## src/rtl/bcd_digit_packer.sv

```systemverilog
// Collects BCD digits MSD-first into a right-justified packed-BCD word and hands it
// downstream on valid/ready. Optional backspace input when BCD_BACKSPACE_EN is defined.
module bcd_digit_packer #(
  parameter  int DIGITS = 2,
  localparam int CW     = $clog2(DIGITS + 1)
) (
  input  logic                clk,
  input  logic                rst_n,
`ifdef BCD_BACKSPACE_EN
  input  logic                bksp,
`endif
  input  logic                dig_valid,
  output logic                dig_ready,
  input  logic [3:0]          dig_in,
  input  logic                enter,
  output logic                bcd_valid,
  input  logic                bcd_ready,
  output logic [4*DIGITS-1:0] bcd_out,
  output logic [CW-1:0]       digit_cnt,
  output logic                err
);

  typedef enum logic [0:0] {
    ST_ENTRY = 1'b0,
    ST_OUT   = 1'b1
  } state_t;

  state_t              state_q, state_d;
  logic [4*DIGITS-1:0] bcd_q, bcd_d;
  logic [CW-1:0]       cnt_q, cnt_d;
  logic                valid_q, valid_d;
  logic                err_q, err_d;

  logic                bksp_s;
  logic                legal_s;
  logic                take_s;
  logic                drop_s;
  logic [CW-1:0]       cnt_inc_s;

`ifdef BCD_BACKSPACE_EN
  assign bksp_s = bksp;
`else
  assign bksp_s = 1'b0;
`endif

  // A backspace request steals the digit slot so the offered digit stays with the source.
  assign dig_ready = (state_q == ST_ENTRY) && !bksp_s;
  assign legal_s   = (dig_in <= 4'd9);
  assign take_s    = dig_valid && dig_ready && legal_s;
  assign drop_s    = dig_valid && dig_ready && !legal_s;
  assign cnt_inc_s = cnt_q + CW'(1);

  // Next-state and next-word computation.
  always_comb begin
    state_d = state_q;
    bcd_d   = bcd_q;
    cnt_d   = cnt_q;
    valid_d = valid_q;
    err_d   = 1'b0;
    case (state_q)
      ST_ENTRY: begin
        if (bksp_s && (cnt_q != {CW{1'b0}})) begin
          bcd_d = bcd_q >> 4;
          cnt_d = cnt_q - CW'(1);
        end else begin
          if (take_s) begin
            bcd_d = (bcd_q << 4) | (4*DIGITS)'(dig_in);
            cnt_d = cnt_inc_s;
          end else begin
            bcd_d = bcd_q;
            cnt_d = cnt_q;
          end
          err_d = drop_s;
          // Close on a full word, or on enter when the word will hold at least one digit.
          if ((take_s && (cnt_inc_s == CW'(DIGITS))) ||
              (enter && (take_s || (cnt_q != {CW{1'b0}})))) begin
            state_d = ST_OUT;
            valid_d = 1'b1;
          end else begin
            state_d = ST_ENTRY;
            valid_d = 1'b0;
          end
        end
      end
      ST_OUT: begin
        if (bcd_ready) begin
          bcd_d   = {(4*DIGITS){1'b0}};
          cnt_d   = {CW{1'b0}};
          state_d = ST_ENTRY;
          valid_d = 1'b0;
        end else begin
          state_d = ST_OUT;
          valid_d = 1'b1;
        end
      end
      default: begin
        state_d = ST_ENTRY;
        bcd_d   = {(4*DIGITS){1'b0}};
        cnt_d   = {CW{1'b0}};
        valid_d = 1'b0;
      end
    endcase
  end

  // State and output registers.
  always_ff @(posedge clk or negedge rst_n) begin
    if (!rst_n) begin
      state_q <= ST_ENTRY;
      bcd_q   <= {(4*DIGITS){1'b0}};
      cnt_q   <= {CW{1'b0}};
      valid_q <= 1'b0;
      err_q   <= 1'b0;
    end else begin
      state_q <= state_d;
      bcd_q   <= bcd_d;
      cnt_q   <= cnt_d;
      valid_q <= valid_d;
      err_q   <= err_d;
    end
  end

  assign bcd_out   = bcd_q;
  assign digit_cnt = cnt_q;
  assign bcd_valid = valid_q;
  assign err       = err_q;

endmodule
```

## config.mk

```make
export PLATFORM = ihp-sg13g2
export DESIGN_NAME = bcd_digit_packer
export DESIGN_NICKNAME = d
export VERILOG_FILES = /design/src/rtl/bcd_digit_packer.sv
export SDC_FILE = /design/constraint.sdc
export NUM_CORES = 1
export LEC_CHECK = 0
export ABC_AREA = 1
export BUFFER_PORTS_ARGS = -buffer_cell sg13g2_buf_2
export CAP_MARGIN = 20
export CORE_AREA = 22 22 85 88
export CTS_CLUSTER_SIZE = 8
export DETAILED_ROUTE_END_ITERATION = 10
export DIE_AREA = 0 0 107 110
export GPL_TIMING_DRIVEN = 0
export PLACE_DENSITY = 0.53
export SYNTH_ARGS = -nofsm -noshare
export SYNTH_HDL_FRONTEND = slang
export SYNTH_SLANG_ARGS = --single-unit
export TNS_END_PERCENT = 50
```

## constraint.sdc

```tcl
create_clock -name clk -period 0.8 [get_ports clk]
set_input_delay 0.12 -clock clk [delete_from_list [all_inputs] [get_ports clk]]
set_output_delay 0.12 -clock clk [all_outputs]
set_load 0.05 [all_outputs]
```

==> results of run 1 <==
worst max-delay path: stages (launching register included):
cell and delay, ns:
dfrbpq_2 0.22, buf_8 0.08, nand2_2 0.05, inv_2 0.04
nor2_2 0.15, nand2_1 0.08, nand2_1 0.04
routing by layer:
metal	vias up	wire length, µm
Metal4	0	11
Metal5	-	0
Metal1	284	-
Metal2	215	1091
Metal3	4	1000
final cells by class:
cell class	instances	area (µm²)	area share [%]
timing repair buffer	31	301.2	21.93
inverter	7	41.73	3.038
sequential	12	589.7	42.93
clock buffer	4	34.47	2.510
multi-input combinational	49	406.4	29.59
cell usage after synthesis:
master / instances
nand2b_1: 1
dfrbpq_1: 12
nand2_1: 34
and2_1: 1
nor2b_1: 1
inv_2: 1
inv_1: 6
nand3_1: 2
nor2b_2: 2
nor2_1: 2
a21oi_1: 3
nor2_2: 2
o21ai_1: 1
buf_8: 1
state kept, by name, summed over array words and instances (netlist names):
name	count
err	1
bcd_out	8
digit_cnt	2
state_q	1
metrics by stage:
stage          std cells  power [W]  area (µm²)  setup slack, ns
2_1_floorplan         69   0.001838        1043         -0.02549
3_3_place_gp          90   0.002112        1234         -0.04383
3_5_place_dp          93   0.002127        1256          -0.1344
4_1_cts              100   0.002379        1319          0.01471
5_1_grt              103   0.002553        1374         -0.02113
6_report             103   0.002429        1374          0.03829
worst min-delay path by stage:
stage                           from    endpoint  slack (ns)  depth (start not counted)
after floorplan                rst_n  bcd_out[0]        0.22                          0
after global placement    bcd_out[5]  bcd_out[5]        0.28                          2
after detailed placement  bcd_out[4]  bcd_out[4]        0.28                          2
after CTS                  dig_in[0]  bcd_out[0]        0.11                          3
after global routing       dig_in[0]  bcd_out[0]        0.11                          3
final                      dig_in[0]  bcd_out[0]        0.11                          3
cell families (layout without fill, tap and decap cells):
group           count (synthesis)  after routing
simple gates                   45             45
buf+inv                         8             42
compound gates                  4              4
flops                          12             12
power by group:
part,switching [W],internal [W]
Clock,0.000115,0.0000888
Sequential,0.000104,0.00110
Combinational,0.000659,0.000361
repair_timing:
item,in CTS,in global routing
pin swaps,4,4
resized for setup,6,5
endpoints found under the setup margin,9,10
setup buffers,4,3
endpoints found under the hold margin,0,0
==> results.toml, run 1 <==
[cts]
cts.sinks = 12
clk_latency_ns = 0.17
cts-htree-levels = 1
cts_tree = "done"
clock_path_buffers = 2
clk_pin_slew_ns = 0.07
cts_hold_buffers = 0
cts_buffers = 3
cts-root-buf = "buf_2"

[global_routing]
use_metal3_pct = 4.490
grt-busiest-layer = "Metal2"
grt.metal4_usage_pct = 0
grt_use_total_pct = 2.570
grt_use_metal2_pct = 5.923
antenna_found_initial = 0
grt_max_degree = 9
first_global_vias = 527
grt_pass1_wl_mm = 3.211
overflow = 0

[synth]
yosys_warnings = 1
netlist_area_um2 = 1041
synth_comb_area_leader = "simple AND/OR/NAND/NOR gates"
synthesis.nets = 78
syn_avg_cell_area_um2 = 15.09
synth.area.top_cells = "dfrbpq_1, nand2_1, inv_1, a21oi_1, nor2b_2"
ys_seq_area_share_pct = 56.45
synth_top_cell_area_share_pct = 56.45
synth_cell_types = 14
netlist_instances = 69
synth_simple_gate_area_share_pct = 33.97
synth-compound-area-share_pct = 3.484
ys_ff_latch = 12
synthMuxAreaShare_pct = 0
yosys.area_share.xor_xnor_pct = 0
synth_largest_area_cell = "dfrbpq_1"

[critical_path]
r2r-end = "bcd_out[5]"
start_kind = "register"
reg2regPathDepth = 6
path_class = "reg -> reg"
crit_fanout = 8
arrival_ns = 0.81
worstReg2RegStart = "state_q"
regToRegSetupSlack_ns = 0.04
endpoint = "bcd_out[5]"
critPathRequiredTime_ns = 0.85
startpoint = "state_q"
end_kind = "register"

[timing]
slew_headroom_pct = 91.12
setup-tns-final_ns = 0
rsz0062_at_grt = "yes"
min_period_ns = 0.7617
slew_viol_final = 0
final-hold-violation-count = 0
fin_hold_ws_ns = 0.1122
max_freq_mhz = 1313
post-route-period-util_pct = 95.21
setup_viol = 0
drv_fanout = 0
worst_slew_pin_slew_ns = 0.2226
finClkSkew_ns = 0.004896

[cells_and_area]
fill_cells = 280
drive_above_1_share_pct = 35.92
layout_common_cells = "nand2_1, buf_2, dfrbpq_1, buf_1, inv_1"
syn2layout_area_growth_pct = 31.88
antenna_cells = 0
nets = 113
final_common_cell = "nand2_1"
utilization_pct = 33.99

[floorplanning]
initial_core_util_pct = 25.77
io_pins = 22
n_tap_cell = 0
die_area_um2 = 11770
fp.dieW_um = 107
fp.dieH_um = 110
num_rows = 17
coreArea_um2 = 4041

[place]
gp_congestion = 0.4721
dp_hpwl_mm = 1.647
port_buffers = 21

[power]
p_leak_nw = 171.2
power_density_nw_per_um2 = 1769
ir_worst_vdd_uv = 27920

[run]
drv_cap = 0

[drt]
routed_via_density = 4.883
vias = 503
drt_iter0_drc = 12
drt_wl_total_mm = 2.103
final_antenna_net_count = 0
wire_per_inst_um = 20.42
dr.pass1.iters = 3
drc = 0

[worst_hold_path]
min_path_type = "in -> reg"

[run_status]
status = "complete, no violations"
Note: power is estimated with default switching activity, not from simulation.
==> run 2, diff against run 1 <==
--- a/config.mk
+++ b/config.mk
@@ -8,11 +8,11 @@
 export ABC_AREA = 1
 export BUFFER_PORTS_ARGS = -buffer_cell sg13g2_buf_2
 export CAP_MARGIN = 20
-export CORE_AREA = 22 22 85 88
+export CORE_AREA = 18 18 81 84
 export CTS_CLUSTER_SIZE = 8
 export DETAILED_ROUTE_END_ITERATION = 10
-export DIE_AREA = 0 0 107 110
-export GPL_TIMING_DRIVEN = 0
+export DIE_AREA = 0 0 99 102
+export GPL_TIMING_DRIVEN = 1
 export PLACE_DENSITY = 0.53
 export SYNTH_ARGS = -nofsm -noshare
 export SYNTH_HDL_FRONTEND = slang
==> run 2 against run 1 <==
Cell count decreased by 1.9%. Highest routed layer unchanged. Largest power group unchanged. Critical path type is now reg -> out. Via count decreased by 6.6%. First-iteration DRC count increased by 50%. Wire length decreased by 6.0%. Power decreased by 1.2%. Fmax decreased by 1.1%.
==> results.toml, run 2 (synthesis gave the netlist of run 1 again) <==
[critical_path]
crit_family = "buffers and inverters"
crit_buf_inv = 3
crit_fanout = 4
end_kind = "output port"
critPathRequiredTime_ns = 0.68
cp_slowest_stage_delay_ns = 0.22
slowest_stage = "dfrbpq_2"
start_kind = "register"
arrival_ns = 0.65
path_cells = "buf_1 > inv_1 > buf_4"
path_class = "reg -> out"

[power]
power_density_nw_per_um2 = 1773
p_total_w = 0.002400
ir_worst_vdd_uv = 13030
p_leak_nw = 166.2

[timing]
min_period_ns = 0.7703
finalWorstSetupSlack_ns = 0.02967
fin_hold_ws_ns = 0.1113
rsz0062_at_grt = "yes"
post-route-period-util_pct = 96.29
drv_fanout = 0
worst_slew_pin_slew_ns = 0.1155
final-hold-violation-count = 0
finClkSkew_ns = 0.001937
slew_headroom_pct = 95.39
setup_viol = 0
max_freq_mhz = 1298
slew_viol_final = 0

[worst_hold_path]
min_path_type = "in -> reg"

[floorplanning]
fp.dieH_um = 102
initial_core_util_pct = 25.97
io_pins = 22
n_tap_cell = 0
coreArea_um2 = 4010
fp.dieW_um = 99
die_area_um2 = 10100
num_rows = 17

[drt]
drt_iter0_drc = 18
final_antenna_net_count = 0
routed_via_density = 4.653
vias = 470
wire_per_inst_um = 19.56
dr.pass1.iters = 4
drc = 0
drt_wl_total_mm = 1.976

[cells_and_area]
layout_common_cells = "nand2_1, buf_2, dfrbpq_1, inv_1"
antenna_cells = 0
final_common_cell = "nand2_1"
drive_above_1_share_pct = 39.60
utilization_pct = 33.76
syn2layout_area_growth_pct = 29.96
largest_reg_flops = 8
nets = 111
finalNonFillerCells = 101

[place]
gp_congestion = 0.4716
port_buffers = 21
place_inst = 94
dp_slack_ns = 0.01858
dp_hpwl_mm = 1.585

[global_routing]
grt_max_degree = 9
overflow = 0
antenna_found_initial = 0
grt_use_total_pct = 2.972
grt_pass1_wl_mm = 3.103
first_global_vias = 527

[cts]
cts.sinks = 12
cts-htree-levels = 1
clk_pin_slew_ns = 0.07
clock_path_buffers = 2
cts-root-buf = "buf_2"
clk_latency_ns = 0.17
cts_tree = "done"
cts_buffers = 3

[run_status]
status = "complete, no violations"

[run]
drv_cap = 0
-- run 2: changes by cell type in the layout (fill, tap and decap cells not counted) --
cell	change
inv_1	+1
buf_2	+3
inv_2	-1
buf_8	-1
nand2_1	-2
nand2_2	+2
buf_1	-4
-- run 2: per-stage QoR --
stage	TNS, ns	instance area, µm²
floorplan	-0.2017	1043
global placement	0	1248
detailed placement	0	1248
CTS	0	1290
global route	-0.2803	1354
finish	0	1354
-- run 2: what timing repair did --
action                                  in CTS  in global routing
pin swaps                                    0                  2
endpoints found under the setup margin       3                 10
setup buffers                                0                  3
hold buffers                                 0                  0
resized for setup                            2                  7
-- run 2: layer usage --
layer | vias up | global-route usage [%] | wire (µm)
Metal1 | 284 | - | -
Metal2 | 180 | 7.663 | 1065
Metal3 | 6 | 4.534 | 827
Metal4 | 0 | 0 | 83
Metal5 | - | 0 | 0
-- run 2: worst paths after layout --
kind                            cells past startpoint  slack, ns      endpoint        from
min in group asynchronous                           1       0.16  digit_cnt[1]       rst_n
worst max-delay path                                3       0.03     dig_ready     state_q
worst min-delay path                                3       0.11    bcd_out[0]   dig_in[0]
worst min register to register                      2       0.29    bcd_out[7]  bcd_out[7]
worst max register to register                      5       0.04    bcd_out[6]     state_q
max in group asynchronous                           2       0.45    bcd_out[3]       rst_n
-- run 2: layout make-up --
cell class / instances / area (µm²)
Fill cell: 298 / 2656
Sequential cell: 12 / 589.7
Multi-Input combinational cell: 49 / 413.7
Timing Repair Buffer: 29 / 275.8
Inverter: 7 / 39.92
Clock buffer: 4 / 34.47
-- run 2: worst reg2reg max path, delay by kind of cell, from the launching register on --
| family | cells | stage delay (ns) |
|---|---|---|
| buffers and inverters | 1 | 0.12 |
| flip-flops | 1 | 0.22 |
| AND/OR/NAND/NOR | 4 | 0.32 |
-- run 2: power by group --
part / total (W) / internal (W) / switching [W]
logic: 0.000984 / 0.000340 / 0.000644
clock network: 0.000211 / 0.0000890 / 0.000122
registers: 0.00120 / 0.00110 / 0.000105
==> run 3, diff against run 2 <==
--- a/config.mk
+++ b/config.mk
@@ -13,7 +13,7 @@
 export DETAILED_ROUTE_END_ITERATION = 10
 export DIE_AREA = 0 0 99 102
 export GPL_TIMING_DRIVEN = 1
-export PLACE_DENSITY = 0.53
+export PLACE_DENSITY = 0.52
 export SYNTH_ARGS = -nofsm -noshare
 export SYNTH_HDL_FRONTEND = slang
 export SYNTH_SLANG_ARGS = --single-unit
==> constraint.sdc (replaced) <==
create_clock -name clk -period 0.86 [get_ports clk]
set_input_delay 0.129 -clock clk [delete_from_list [all_inputs] [get_ports clk]]
set_output_delay 0.129 -clock clk [all_outputs]
set_load 0.05 [all_outputs]
==> run 3 against run 2 <==
Wire length up 0.20%. Non-clock buffer count down 4. Critical path depth unchanged. Worst setup slack better by 0.044 ns. Flip-flop and latch count unchanged. Die area unchanged. Clock skew about the same. Via count up 4.0%.
==> results.toml, run 3 (synthesis gave the netlist of run 1 again) <==
[cts]
cts_resized = 0
cts-htree-levels = 1
cts-root-buf = "buf_2"
cts_tree = "done"
cts_hold_buffers = 0
cts.sinks = 12
cts_buffers = 3
clock_path_buffers = 2
clk_pin_slew_ns = 0.07
clk_latency_ns = 0.17
post-cts-setup-buffers = 0

[critical_path]
crit_fanout = 5
crit_path_frequent_cell = "buf_2"
cp_slowest_stage_delay_ns = 0.21
path_cells = "buf_2 > inv_1 > buf_2"
start_kind = "register"
slowest_stage = "dfrbpq_2"
path_class = "reg -> out"
arrival_ns = 0.66
critPathRequiredTime_ns = 0.73
crit_family = "buffers and inverters"
end_kind = "output port"
crit_buf_inv = 3

[drt]
routed_via_density = 5.041
vias = 489
drc = 0
wire_per_inst_um = 20.41
final_antenna_net_count = 0
drt_wl_total_mm = 1.980
dr.pass1.iters = 3
drt_iter0_drc = 6

[timing]
post-route-period-util_pct = 91.38
drv_fanout = 0
setup-tns-final_ns = 0
max_freq_mhz = 1272
setup_viol = 0
slew_viol_final = 0
slew_headroom_pct = 93.45
worst_slew_pin_slew_ns = 0.1642
finalWorstSetupSlack_ns = 0.07413
finClkSkew_ns = 0.001711
rsz0062_at_grt = "no"
final-hold-violation-count = 0
min_period_ns = 0.7859

[cells_and_area]
syn2layout_area_growth_pct = 22.82
antenna_cells = 0
nets = 107
utilization_pct = 31.90
largest_reg_flops = 8
drive_above_1_share_pct = 34.02
final_common_cell = "nand2_1"
layout_common_cells = "nand2_1, buf_2, dfrbpq_1, inv_1, a21oi_1"

[floorplanning]
num_rows = 17
initial_core_util_pct = 25.97
fp.dieH_um = 102
die_area_um2 = 10100
io_pins = 22
fp.dieW_um = 99
coreArea_um2 = 4010
n_tap_cell = 0

[power]
ir_worst_vdd_uv = 6095
power_density_nw_per_um2 = 1675
p_leak_nw = 171.7

[place]
dp_hpwl_mm = 1.648
gp_congestion = 0.4704
dp_slack_ns = 0.09519
port_buffers = 21

[worst_hold_path]
min_path_type = "in -> reg"

[run]
drv_cap = 0

[run_status]
status = "complete, no violations"

[global_routing]
antenna_found_initial = 0
grt_use_total_pct = 2.899
grt_max_degree = 9
overflow = 0
first_global_vias = 515
grt_pass1_wl_mm = 3.146
==> run 3: changes by cell type in the layout (fill, tap and decap cells not counted) <==
cell     change
buf_4        -1
buf_8        -1
nand2_2      -5
a21oi_1      +1
buf_2        +1
buf_1        -3
nand2_1      +5
a21oi_2      -1
==> run 3: cell type report <==
type | count | area, µm²
multi-input cells | 49 | 390.1
inverters | 7 | 39.92
flip-flops and latches | 12 | 589.7
clock buffers | 4 | 34.47
fillers | 285 | 2731
repair buffers | 25 | 225.0
==> run 3: where the power goes <==
part           internal (W)  total (W)  switching (W)
clock network     0.0000829   0.000200       0.000116
logic              0.000254   0.000836       0.000582
registers           0.00102    0.00111      0.0000858
total               0.00136    0.00214       0.000784
==> run 3: final timing paths <==
kind,slack (ns),end,cells past startpoint,from
max in group asynchronous,0.49,bcd_out[7],2,rst_n
worst max register to register,0.11,bcd_out[1],5,state_q
worst max-delay path,0.07,dig_ready,3,state_q
worst min-delay path,0.12,bcd_out[0],3,dig_in[0]
worst min register to register,0.29,bcd_out[7],2,bcd_out[7]
min in group asynchronous,0.18,bcd_out[1],1,rst_n
==> run 3: per-layer routing <==
layer | GRT usage, % | wire, µm
Metal5 | 0 | 0
Metal4 | 0 | 0
Metal2 | 6.159 | 916
Metal3 | 5.463 | 1064
==> run 3: metrics by stage <==
stage | total power, W | instance area [µm²] | hold slack [ns] | instances
2_1_floorplan | 0.001711 | 1043 | 0.2260 | 69
3_3_place_gp | 0.001968 | 1241 | 0.2754 | 93
3_5_place_dp | 0.001972 | 1241 | 0.2770 | 93
4_1_cts | 0.002164 | 1276 | 0.1181 | 97
5_1_grt | 0.002270 | 1279 | 0.1187 | 97
6_report | 0.002143 | 1279 | 0.1247 | 97
==> run 3: worst min-delay path: cells and delay by family <==
family / cells / cell delay (ns)
buffers and inverters: 1 / 0.06
AND/OR/NAND/NOR: 2 / 0.08
